### config.mk
export PLATFORM = asap7
export DESIGN_NAME = ahb_multiplexor_n
export DESIGN_NICKNAME = d
export VERILOG_FILES = /design/src/rtl/ahb_multiplexor_n.sv
export SDC_FILE = /design/constraint.sdc
export NUM_CORES = 1
export LEC_CHECK = 0
export BUFFER_PORTS_ARGS = -buffer_cell BUFx2_ASAP7_75t_R
export CORE_MARGIN = 0.5
export CORE_UTILIZATION = 25
export CORNER = WC
export DETAILED_ROUTE_END_ITERATION = 12
export GPL_TIMING_DRIVEN = 0
export PLACE_DENSITY = 0.62
export SLEW_MARGIN = 20
export SYNTH_ARGS = -nofsm -noshare
export SYNTH_HDL_FRONTEND = slang
export SYNTH_SLANG_ARGS = --single-unit
### constraint.sdc
# times in ps, capacitances in fF
create_clock -name clk -period 390 [get_ports clk]
set_input_delay 39 -clock clk [delete_from_list [all_inputs] [get_ports clk]]
set_output_delay 39 -clock clk [all_outputs]
set_load 3 [all_outputs]
### src/rtl/ahb_multiplexor_n.sv
// ---------------------------------------------------------------------------
// ahb_multiplexor_n
// AHB-Lite address decoder and response multiplexor for one controller and
// NUM_SAT satellites. The controller's address and control signals go to
// every satellite unchanged. An address decode drives a one-hot select. A
// data-phase FSM then returns the chosen satellite's ready/response/read data
// to the controller. The FSM produces a two-cycle ERROR response for an
// unmapped access and for a satellite that stalls too long.
//
// Ports:
//   clk, nrst        clock, synchronous active-low reset
//   m_haddr..m_hwdata controller address/control/write data (inputs)
//   m_hready/m_hresp/m_hrdata  response to controller
//   s_hsel           one-hot satellite select (combinational decode)
//   s_haddr..s_hwdata controller signals passed to all satellites
//   s_hready         passed to all satellites, equals m_hready
//   s_hreadyout/s_hresp/s_hrdata  per-satellite responses
//   err_unmapped     one-cycle pulse in the first ERROR cycle of an unmapped access
//   err_timeout      one-cycle pulse in the first ERROR cycle of a stall timeout
// ---------------------------------------------------------------------------
module ahb_multiplexor_n #(
   parameter int                      NUM_SAT        = 3,
   parameter logic [NUM_SAT*32-1:0]   BASE_ADDR      = {32'h2004_0000, 32'h2002_0000, 32'h0000_0000},
   parameter logic [NUM_SAT*32-1:0]   ADDR_MASK      = {32'hFFFF_F800, 32'hFFFF_FFF0, 32'hFFF0_0000},
   parameter int                      TIMEOUT_CYCLES = 255
) (
   input  logic                    clk,
   input  logic                    nrst,
   input  logic [31:0]             m_haddr,
   input  logic [1:0]              m_htrans,
   input  logic                    m_hwrite,
   input  logic [2:0]              m_hsize,
   input  logic [2:0]              m_hburst,
   input  logic [31:0]             m_hwdata,
   output logic                    m_hready,
   output logic                    m_hresp,
   output logic [31:0]             m_hrdata,
   output logic [NUM_SAT-1:0]      s_hsel,
   output logic [31:0]             s_haddr,
   output logic [1:0]              s_htrans,
   output logic                    s_hwrite,
   output logic [2:0]              s_hsize,
   output logic [2:0]              s_hburst,
   output logic [31:0]             s_hwdata,
   output logic                    s_hready,
   input  logic [NUM_SAT-1:0]      s_hreadyout,
   input  logic [NUM_SAT-1:0]      s_hresp,
   input  logic [NUM_SAT*32-1:0]   s_hrdata,
   output logic                    err_unmapped,
   output logic                    err_timeout
);

   localparam int SEL_W = (NUM_SAT > 1) ? $clog2(NUM_SAT) : 1;
   // A zero timeout still needs a legal counter width; the counter is unused then.
   localparam int CNT_W = (TIMEOUT_CYCLES > 0) ? $clog2(TIMEOUT_CYCLES + 1) : 1;

   typedef enum logic [1:0] {IDLE, SAT, ERR1, ERR2} state_t;

   state_t             state;
   logic [SEL_W-1:0]   sel_q;
   logic [CNT_W-1:0]   stall_cnt;
   logic               addr_hit;
   logic [SEL_W-1:0]   hit_idx;
   logic               sel_ready;
   logic               sel_resp;
   logic [31:0]        sel_rdata;
   logic               timeout_hit;

   assign s_haddr  = m_haddr;
   assign s_htrans = m_htrans;
   assign s_hwrite = m_hwrite;
   assign s_hsize  = m_hsize;
   assign s_hburst = m_hburst;
   assign s_hwdata = m_hwdata;
   assign s_hready = m_hready;

   // The decode scans from the highest index down. When several satellites
   // match, the lowest-index match is written last and wins.
   always_comb begin
      addr_hit = 1'b0;
      hit_idx  = '0;
      for (int i = NUM_SAT - 1; i >= 0; i--) begin
         if ((m_haddr & ADDR_MASK[32*i +: 32]) == BASE_ADDR[32*i +: 32]) begin
            addr_hit = 1'b1;
            hit_idx  = SEL_W'(i);
         end
      end
   end

   always_comb begin
      s_hsel = '0;
      if (addr_hit) s_hsel[hit_idx] = 1'b1;
   end

   assign sel_ready = s_hreadyout[sel_q];
   assign sel_resp  = s_hresp[sel_q];
   assign sel_rdata = s_hrdata[sel_q*32 +: 32];

   // The controller-facing response depends only on the registered data-phase
   // state and the satellite inputs. It never looks at the current address phase.
   always_comb begin
      m_hready = 1'b1;
      m_hresp  = 1'b0;
      m_hrdata = '0;
      case (state)
         SAT: begin
            m_hready = sel_ready;
            m_hresp  = sel_resp;
            m_hrdata = sel_rdata;
         end
         ERR1: begin
            m_hready = 1'b0;
            m_hresp  = 1'b1;
         end
         ERR2: begin
            m_hresp  = 1'b1;
         end
         default: ;
      endcase
   end

   // When stall_cnt equals TIMEOUT_CYCLES-1 during a stalled cycle, that cycle
   // is the TIMEOUT_CYCLES-th consecutive stall.
   assign timeout_hit = (TIMEOUT_CYCLES > 0) && (stall_cnt == CNT_W'(TIMEOUT_CYCLES - 1));

   // Data-phase FSM. A new address phase is accepted whenever m_hready is high.
   // m_hready is low only in ERR1 and in a stalled SAT cycle, so the final
   // branch handles the stalled satellite.
   always_ff @(posedge clk) begin
      if (!nrst) begin
         state        <= IDLE;
         sel_q        <= '0;
         stall_cnt    <= '0;
         err_unmapped <= 1'b0;
         err_timeout  <= 1'b0;
      end else begin
         err_unmapped <= 1'b0;
         err_timeout  <= 1'b0;
         if (state == ERR1) begin
            state     <= ERR2;
            stall_cnt <= '0;
         end else if (m_hready) begin
            stall_cnt <= '0;
            if (m_htrans[1]) begin
               if (addr_hit) begin
                  state <= SAT;
                  sel_q <= hit_idx;
               end else begin
                  state        <= ERR1;
                  err_unmapped <= 1'b1;
               end
            end else begin
               state <= IDLE;
            end
         end else if (timeout_hit) begin
            state       <= ERR1;
            stall_cnt   <= '0;
            err_timeout <= 1'b1;
         end else begin
            stall_cnt <= stall_cnt + 1'b1;
         end
      end
   end

endmodule

==> flow_metrics.tcl, run 1 <==
set metrics [dict create \
    syn_area_per_cell_sq_um 0.100 \
    setup_ws_ps -71.7 \
    vdd_ir_drop_max_mv 0.965 \
    fin_crit_sh_pct 118 \
    rr_startpoint "sel_q[0]" \
    rr_worst_depth 9 \
    min_to "err_unmapped" \
    synthDistinctLibCells 29 \
    worst-path-max-fanout 4 \
    wl_per_cell_microns 1.66 \
    dieWidth_microns 12.2 \
    holdCritStartpoint "m_htrans[1]" \
    wl_m2_microns 372 \
    synth_area_sq_um 31.4 \
    grt_pass1_wl_mm 1.65 \
    via_per_inst 5.68 \
    final_layout_size_suffix_gt1_share_pct 77.6 \
    cts_sinks 14 \
    ys_warn_count 1 \
    firstDrtPassIters 4 \
    wl_mm 1.08 \
    grt_pass1_vias 3789 \
    hp-class "in2reg" \
    initial_utilization_pct 25.5 \
    setup.worst_path.class "reg2out" \
    p_leak_nw 867 \
    fill_cells 647 \
    fin_total_pwr_mw 0.147 \
    ys_seq_area_share_pct 13.0 \
    ys_ff_latch 14 \
    core-area_sq_um 123 \
    tightest_slew_ps 79.9 \
    syn_nets 490 \
    h-tree-depth 1 \
    drv_slew 0 \
    grt_max_degree 11 \
    clock_skew_ps 2.72 \
    arrival_ps 423 \
    path_clk_slew_ps 27 \
    min_period_ps 462 \
    synthCells 313 \
    drcViolationCount 0 \
    die_h_microns 12.2 \
    final_antenna_net_count 0 \
    endpoint_kind "output pin" \
    relSlewSlack_pct 75.0 \
    io_pins 290 \
    cp-start-kind "flop" \
    tritoncts "done" \
    root_buffer "BUFx4" \
    clockBufferDepth 2 \
    hold_viol_final 0 \
    worstSkewPairLatency_ps 70 \
    wl_m3_microns 443 \
    fmax_mhz 2170 \
    async_reset_ff_share_pct 0 \
    timing.hold.ws_ps 2.56 \
    layout.core_utilization_pct 46.5 \
    gp_congestion 0.591 \
    areaGrowthSynthToFinish_pct 82.7 \
    status "complete, but fails checks" \
    m4_length_microns 154 \
    yosys_most_used_dff "DFFHQNx1" \
    antennaDiodeCount 0 \
    rows 41 \
    hold_depth 2 \
    drt_iter0_markers 49 \
    power_density_mw_per_mm2 2570 \
    grt_usage_pct 8.18 \
    die-area_sq_um 149 \
    r2r-end "sel_q[1]" \
    violations "negative setup slack" \
    rsz0062_at_grt "true" \
    grt-ovfl-total 0 \
    vias 3715 \
    hpwl_microns 911 \
    placement.io_buffers 244 \
    cap_violations 0 \
    setup_viol_count_final 49 \
    numCtsBuffers 3 \
    cts_hold_buf 0 \
    cp.required_ps 351 \
    rrSetupSlack_ps -45 \
    fin_nets 750 \
]
## timing repair
action,CTS,global route
gates resized for setup,42,67
cloned,0,2
setup endpoints to repair,46,48
setup buffers,6,5
pin swaps,3,19
## power by group
group | leakage, nW | switching [mW] | internal, mW
Combinational | 824 | 0.0340 | 0.0524
Sequential | 36.9 | 0.000572 | 0.0342
Clock | 6.84 | 0.0107 | 0.0144
Total | 867 | 0.0453 | 0.101
## area by class of cell
type | count | area (sq um) | share of cell area, %
tap | 82 | 2.39 | 4.17
sequential | 14 | 4.11 | 7.17
buffer | 90 | 7.14 | 12.5
multi-input combinational | 193 | 21.5 | 37.6
clock buffer | 4 | 0.423 | 0.738
timing repair buffer | 257 | 21.1 | 36.8
inverter | 14 | 0.642 | 1.12
## sequential cells by signal, summed over array words and instances, names as in the netlist
name          count
err_unmapped      1
err_timeout       1
sel_q             2
stall_cnt         8
state             2
## routing by layer
metal,global-route usage [%],share of wire (%),up-vias
M1,-,-,1517
M3,14.5,41,368
M5,4.18,10,0
M6,0,0,0
M2,17.9,34,1677
M7,0,0,-
M4,3.91,14,153
## Yosys cell counts, types with 4 or more instances
library cell	instances	area, sq um
OR3x1	6	0.525
OA21x2	4	0.408
NAND2x1	6	0.525
AO21x1	35	3.06
DFFHQNx1	14	4.08
OR4x1	5	0.510
AND2x2	72	6.30
INVx1	14	0.612
BUFx2	91	6.63
AND3x1	8	0.700
AO22x1	34	4.46
## kinds of logic after synthesis
family,share of synthesized area (%)
buf+inv,23.6
simple gates,32.5
flops,13.0
compound gates,29.8
xor+xnor,1.02
## cells in the final DEF (no fill, tap or decap), drive strengths merged
cell type	instances
AND2	72
AO211	1
OA211	1
AOI221	2
AO221	1
OR3	6
OA21	4
OR5	4
OR2	3
AND4	2
AO21	35
XOR2	2
NAND2	6
AOI211	1
INV	14
OAI21	1
NOR2	2
OR4	5
BUF	351
DFFHQN	14
OA221	1
NOR3	2
AND3	8
AO22	34
## metrics by stage
stage | setup TNS [ps] | area [sq um] | std cells | setup WS, ps
6_report | -2429 | 57.3 | 654 | -71.7
5_1_grt | -2890 | 57.3 | 654 | -77.9
4_1_cts | -2403 | 53.3 | 647 | -73.0
3_5_place_dp | -1078 | 51.6 | 639 | -54.8
3_3_place_gp | -1008 | 51.6 | 639 | -52.8
2_1_floorplan | 0 | 31.4 | 313 | 1.68
## critical path, stage by stage (launching register included)
cell      delay [ps]
DFFHQNx2         102
BUFx6f            39
AND2x4            28
AO21x1            36
AO221x1           55
OA21x2            35
BUFx3             30
BUFx6f            26
## worst max-delay path by stage
stage,startpoint,to,depth (start not counted)
3_3_place_gp,sel_q[0],s_hready,7
2_1_floorplan,sel_q[0],stall_cnt[2],5
4_1_cts,sel_q[0],s_hready,6
5_1_grt,sel_q[0],s_hready,7
6_report,sel_q[0],s_hready,7
3_5_place_dp,sel_q[0],s_hready,7
No activity file was read; power rests on OpenSTA's default activity.
==> run 2: changes to the inputs <==
--- a/config.mk
+++ b/config.mk
@@ -11,5 +11,4 @@
 export CORNER = WC
 export DETAILED_ROUTE_END_ITERATION = 12
-export GPL_TIMING_DRIVEN = 0
 export PLACE_DENSITY = 0.62
 export SLEW_MARGIN = 20
==> constraint.sdc (replaced) <==
# times in ps, capacitances in fF
create_clock -name clk -period 390 [get_ports clk]
set_input_delay 78 -clock clk [delete_from_list [all_inputs] [get_ports clk]]
set_output_delay 78 -clock clk [all_outputs]
set_load 0.5 [all_outputs]
==> run 2 against run 1 <==
The run still ends with negative setup slack unresolved. Maximum frequency shrank 2.1%. Worst setup slack lost 9.8 ps. Global-route usage shrank 0.63 points. Utilization shrank 7.9 points. Sequential share of layout area grew 1.4 points. Die area is the same. Largest cell class is now multi-input combinational cells. Via count shrank 10%. Critical path depth is the same. Final area shrank 17%. Critical endpoint is now m_hrdata[9].
==> flow_metrics.tcl, run 2 (synthesized netlist as in run 1, its figures left out) <==
set metrics [dict create \
    root_buffer "BUFx4" \
    setup_ws_ps -81.5 \
    clock_skew_ps 2.76 \
    wl_m3_microns 381 \
    layout.area.seq_sq_um 4.08 \
    numCtsBuffers 3 \
    cp-start-kind "flop" \
    largest_reg_flops 8 \
    cap_violations 0 \
    vias 3342 \
    multi_input_area_sq_um 20.4 \
    grt_usage_pct 7.55 \
    final_cell_mix "BUFx2, AND2x2, AO21x1" \
    tightest_slew_ps 118 \
    worstSkewPairLatency_ps 70 \
    die-area_sq_um 149 \
    grt_pass1_vias 3238 \
    wl_microns 976 \
    firstDrtPassIters 2 \
    antennaDiodeCount 0 \
    mostFrequentLayoutCell "BUFx2" \
    cts_hold_buf 0 \
    final_antenna_net_count 0 \
    endpoint_kind "output pin" \
    layout.core_utilization_pct 38.6 \
    drv_slew 0 \
    io_pins 290 \
    vdd_ir_drop_max_mv 1.10 \
    grt-ovfl-total 0 \
    drt_iter0_markers 57 \
    fin_nets 642 \
    wl_m2_microns 359 \
    relSlewSlack_pct 63.0 \
    h-tree-depth 1 \
    status "complete, but fails checks" \
    wl_per_cell_microns 1.79 \
    timing.hold.ws_ps 42.2 \
    fill_cells 590 \
    tritoncts "done" \
    fin_total_pwr_mw 0.115 \
    reg_top3 "stall_cnt x8, sel_q x2, state x2" \
    dieWidth_microns 12.2 \
    core-area_sq_um 123 \
    fmax_mhz 2120 \
    grt_max_degree 36 \
    clockBufferDepth 2 \
    areaGrowthSynthToFinish_pct 51.7 \
    setup_viol_count_final 41 \
    drcViolationCount 0 \
    final_cells 546 \
    hpwl_microns 806 \
    worst-path-max-fanout 15 \
    placement.io_buffers 201 \
    gp_congestion 0.620 \
    placed_area_sq_um 44.2 \
    path_clk_slew_ps 28 \
    min_period_ps 471 \
    setup.worst_path.class "reg2out" \
    cts_sinks 14 \
    m4_length_microns 143 \
    arrival_ps 393 \
    initial_utilization_pct 25.5 \
    grt_pass1_wl_mm 1.50 \
    rows 41 \
    postLayoutCellArea_sq_um 47.6 \
    rsz0062_at_grt "true" \
    dp_cells 532 \
    regMostFlops "stall_cnt" \
    fin_crit_sh_pct 121 \
    violations "negative setup slack" \
    die_h_microns 12.2 \
    final_layout_size_suffix_gt1_share_pct 72.0 \
    hp-class "in2reg" \
    hold_viol_final 0 \
    power_density_mw_per_mm2 2410 \
    cp.required_ps 312 \
    p_leak_nw 691 \
    via_per_inst 6.12 \
]
## run 2: what timing repair did
| item | 4_1_cts | 5_1_grt |
|---|---|---|
| gates cloned | 2 | 0 |
| resized for setup | 39 | 26 |
| setup endpoints to repair | 38 | 50 |
| setup buffers | 7 | 1 |
| pin swaps | 5 | 18 |
## run 2: cell type report
| cell class | instances | share of cell area, % |
|---|---|---|
| Timing Repair Buffer | 239 | 41.2 |
| Tap cell | 82 | 5.02 |
| Sequential cell | 14 | 8.58 |
| Clock buffer | 4 | 0.888 |
| Inverter | 14 | 1.38 |
| Multi-Input combinational cell | 193 | 42.9 |
## run 2: worst paths after layout
kind                              startpoint  cells past startpoint  slack (ps)           end
worst max-delay path                sel_q[0]                      7         -81   m_hrdata[9]
worst max register to register      sel_q[0]                      8          -6      sel_q[1]
worst min-delay path             m_htrans[1]                      2          42  err_unmapped
worst min register to register  stall_cnt[6]                      2          99  stall_cnt[6]
## run 2: per-layer routing
metal,vias up,GRT usage [%],part of all wire (%)
M2,1542,17.8,37
M7,-,0,0
M3,324,12.9,39
M6,0,0.870,0.82
M1,1301,-,-
M5,30,3.31,8.5
M4,145,2.89,15
## run 2: worst max-delay path, cell delays in order, from the launching register on
cell and delay (ps):
DFFHQNx1 82, BUFx6f 42, BUFx12f 34, AND2x2 32, AO21x1 32, AO22x1 40
AND2x2 31, BUFx2 27
## run 2: through the flow
stage	setup TNS, ps	worst slack [ps]
global placement	-299	-55.8
finish	-2720	-81.5
global route	-3350	-94.8
floorplan	-16.7	-16.7
CTS	-2826	-81.1
detailed placement	-350	-63.5
## run 2: power by group
part / switching (mW) / internal (mW)
Clock: 0.0109 / 0.0144
Sequential: 0.000460 / 0.0342
Combinational: 0.0162 / 0.0376
Total: 0.0276 / 0.0863
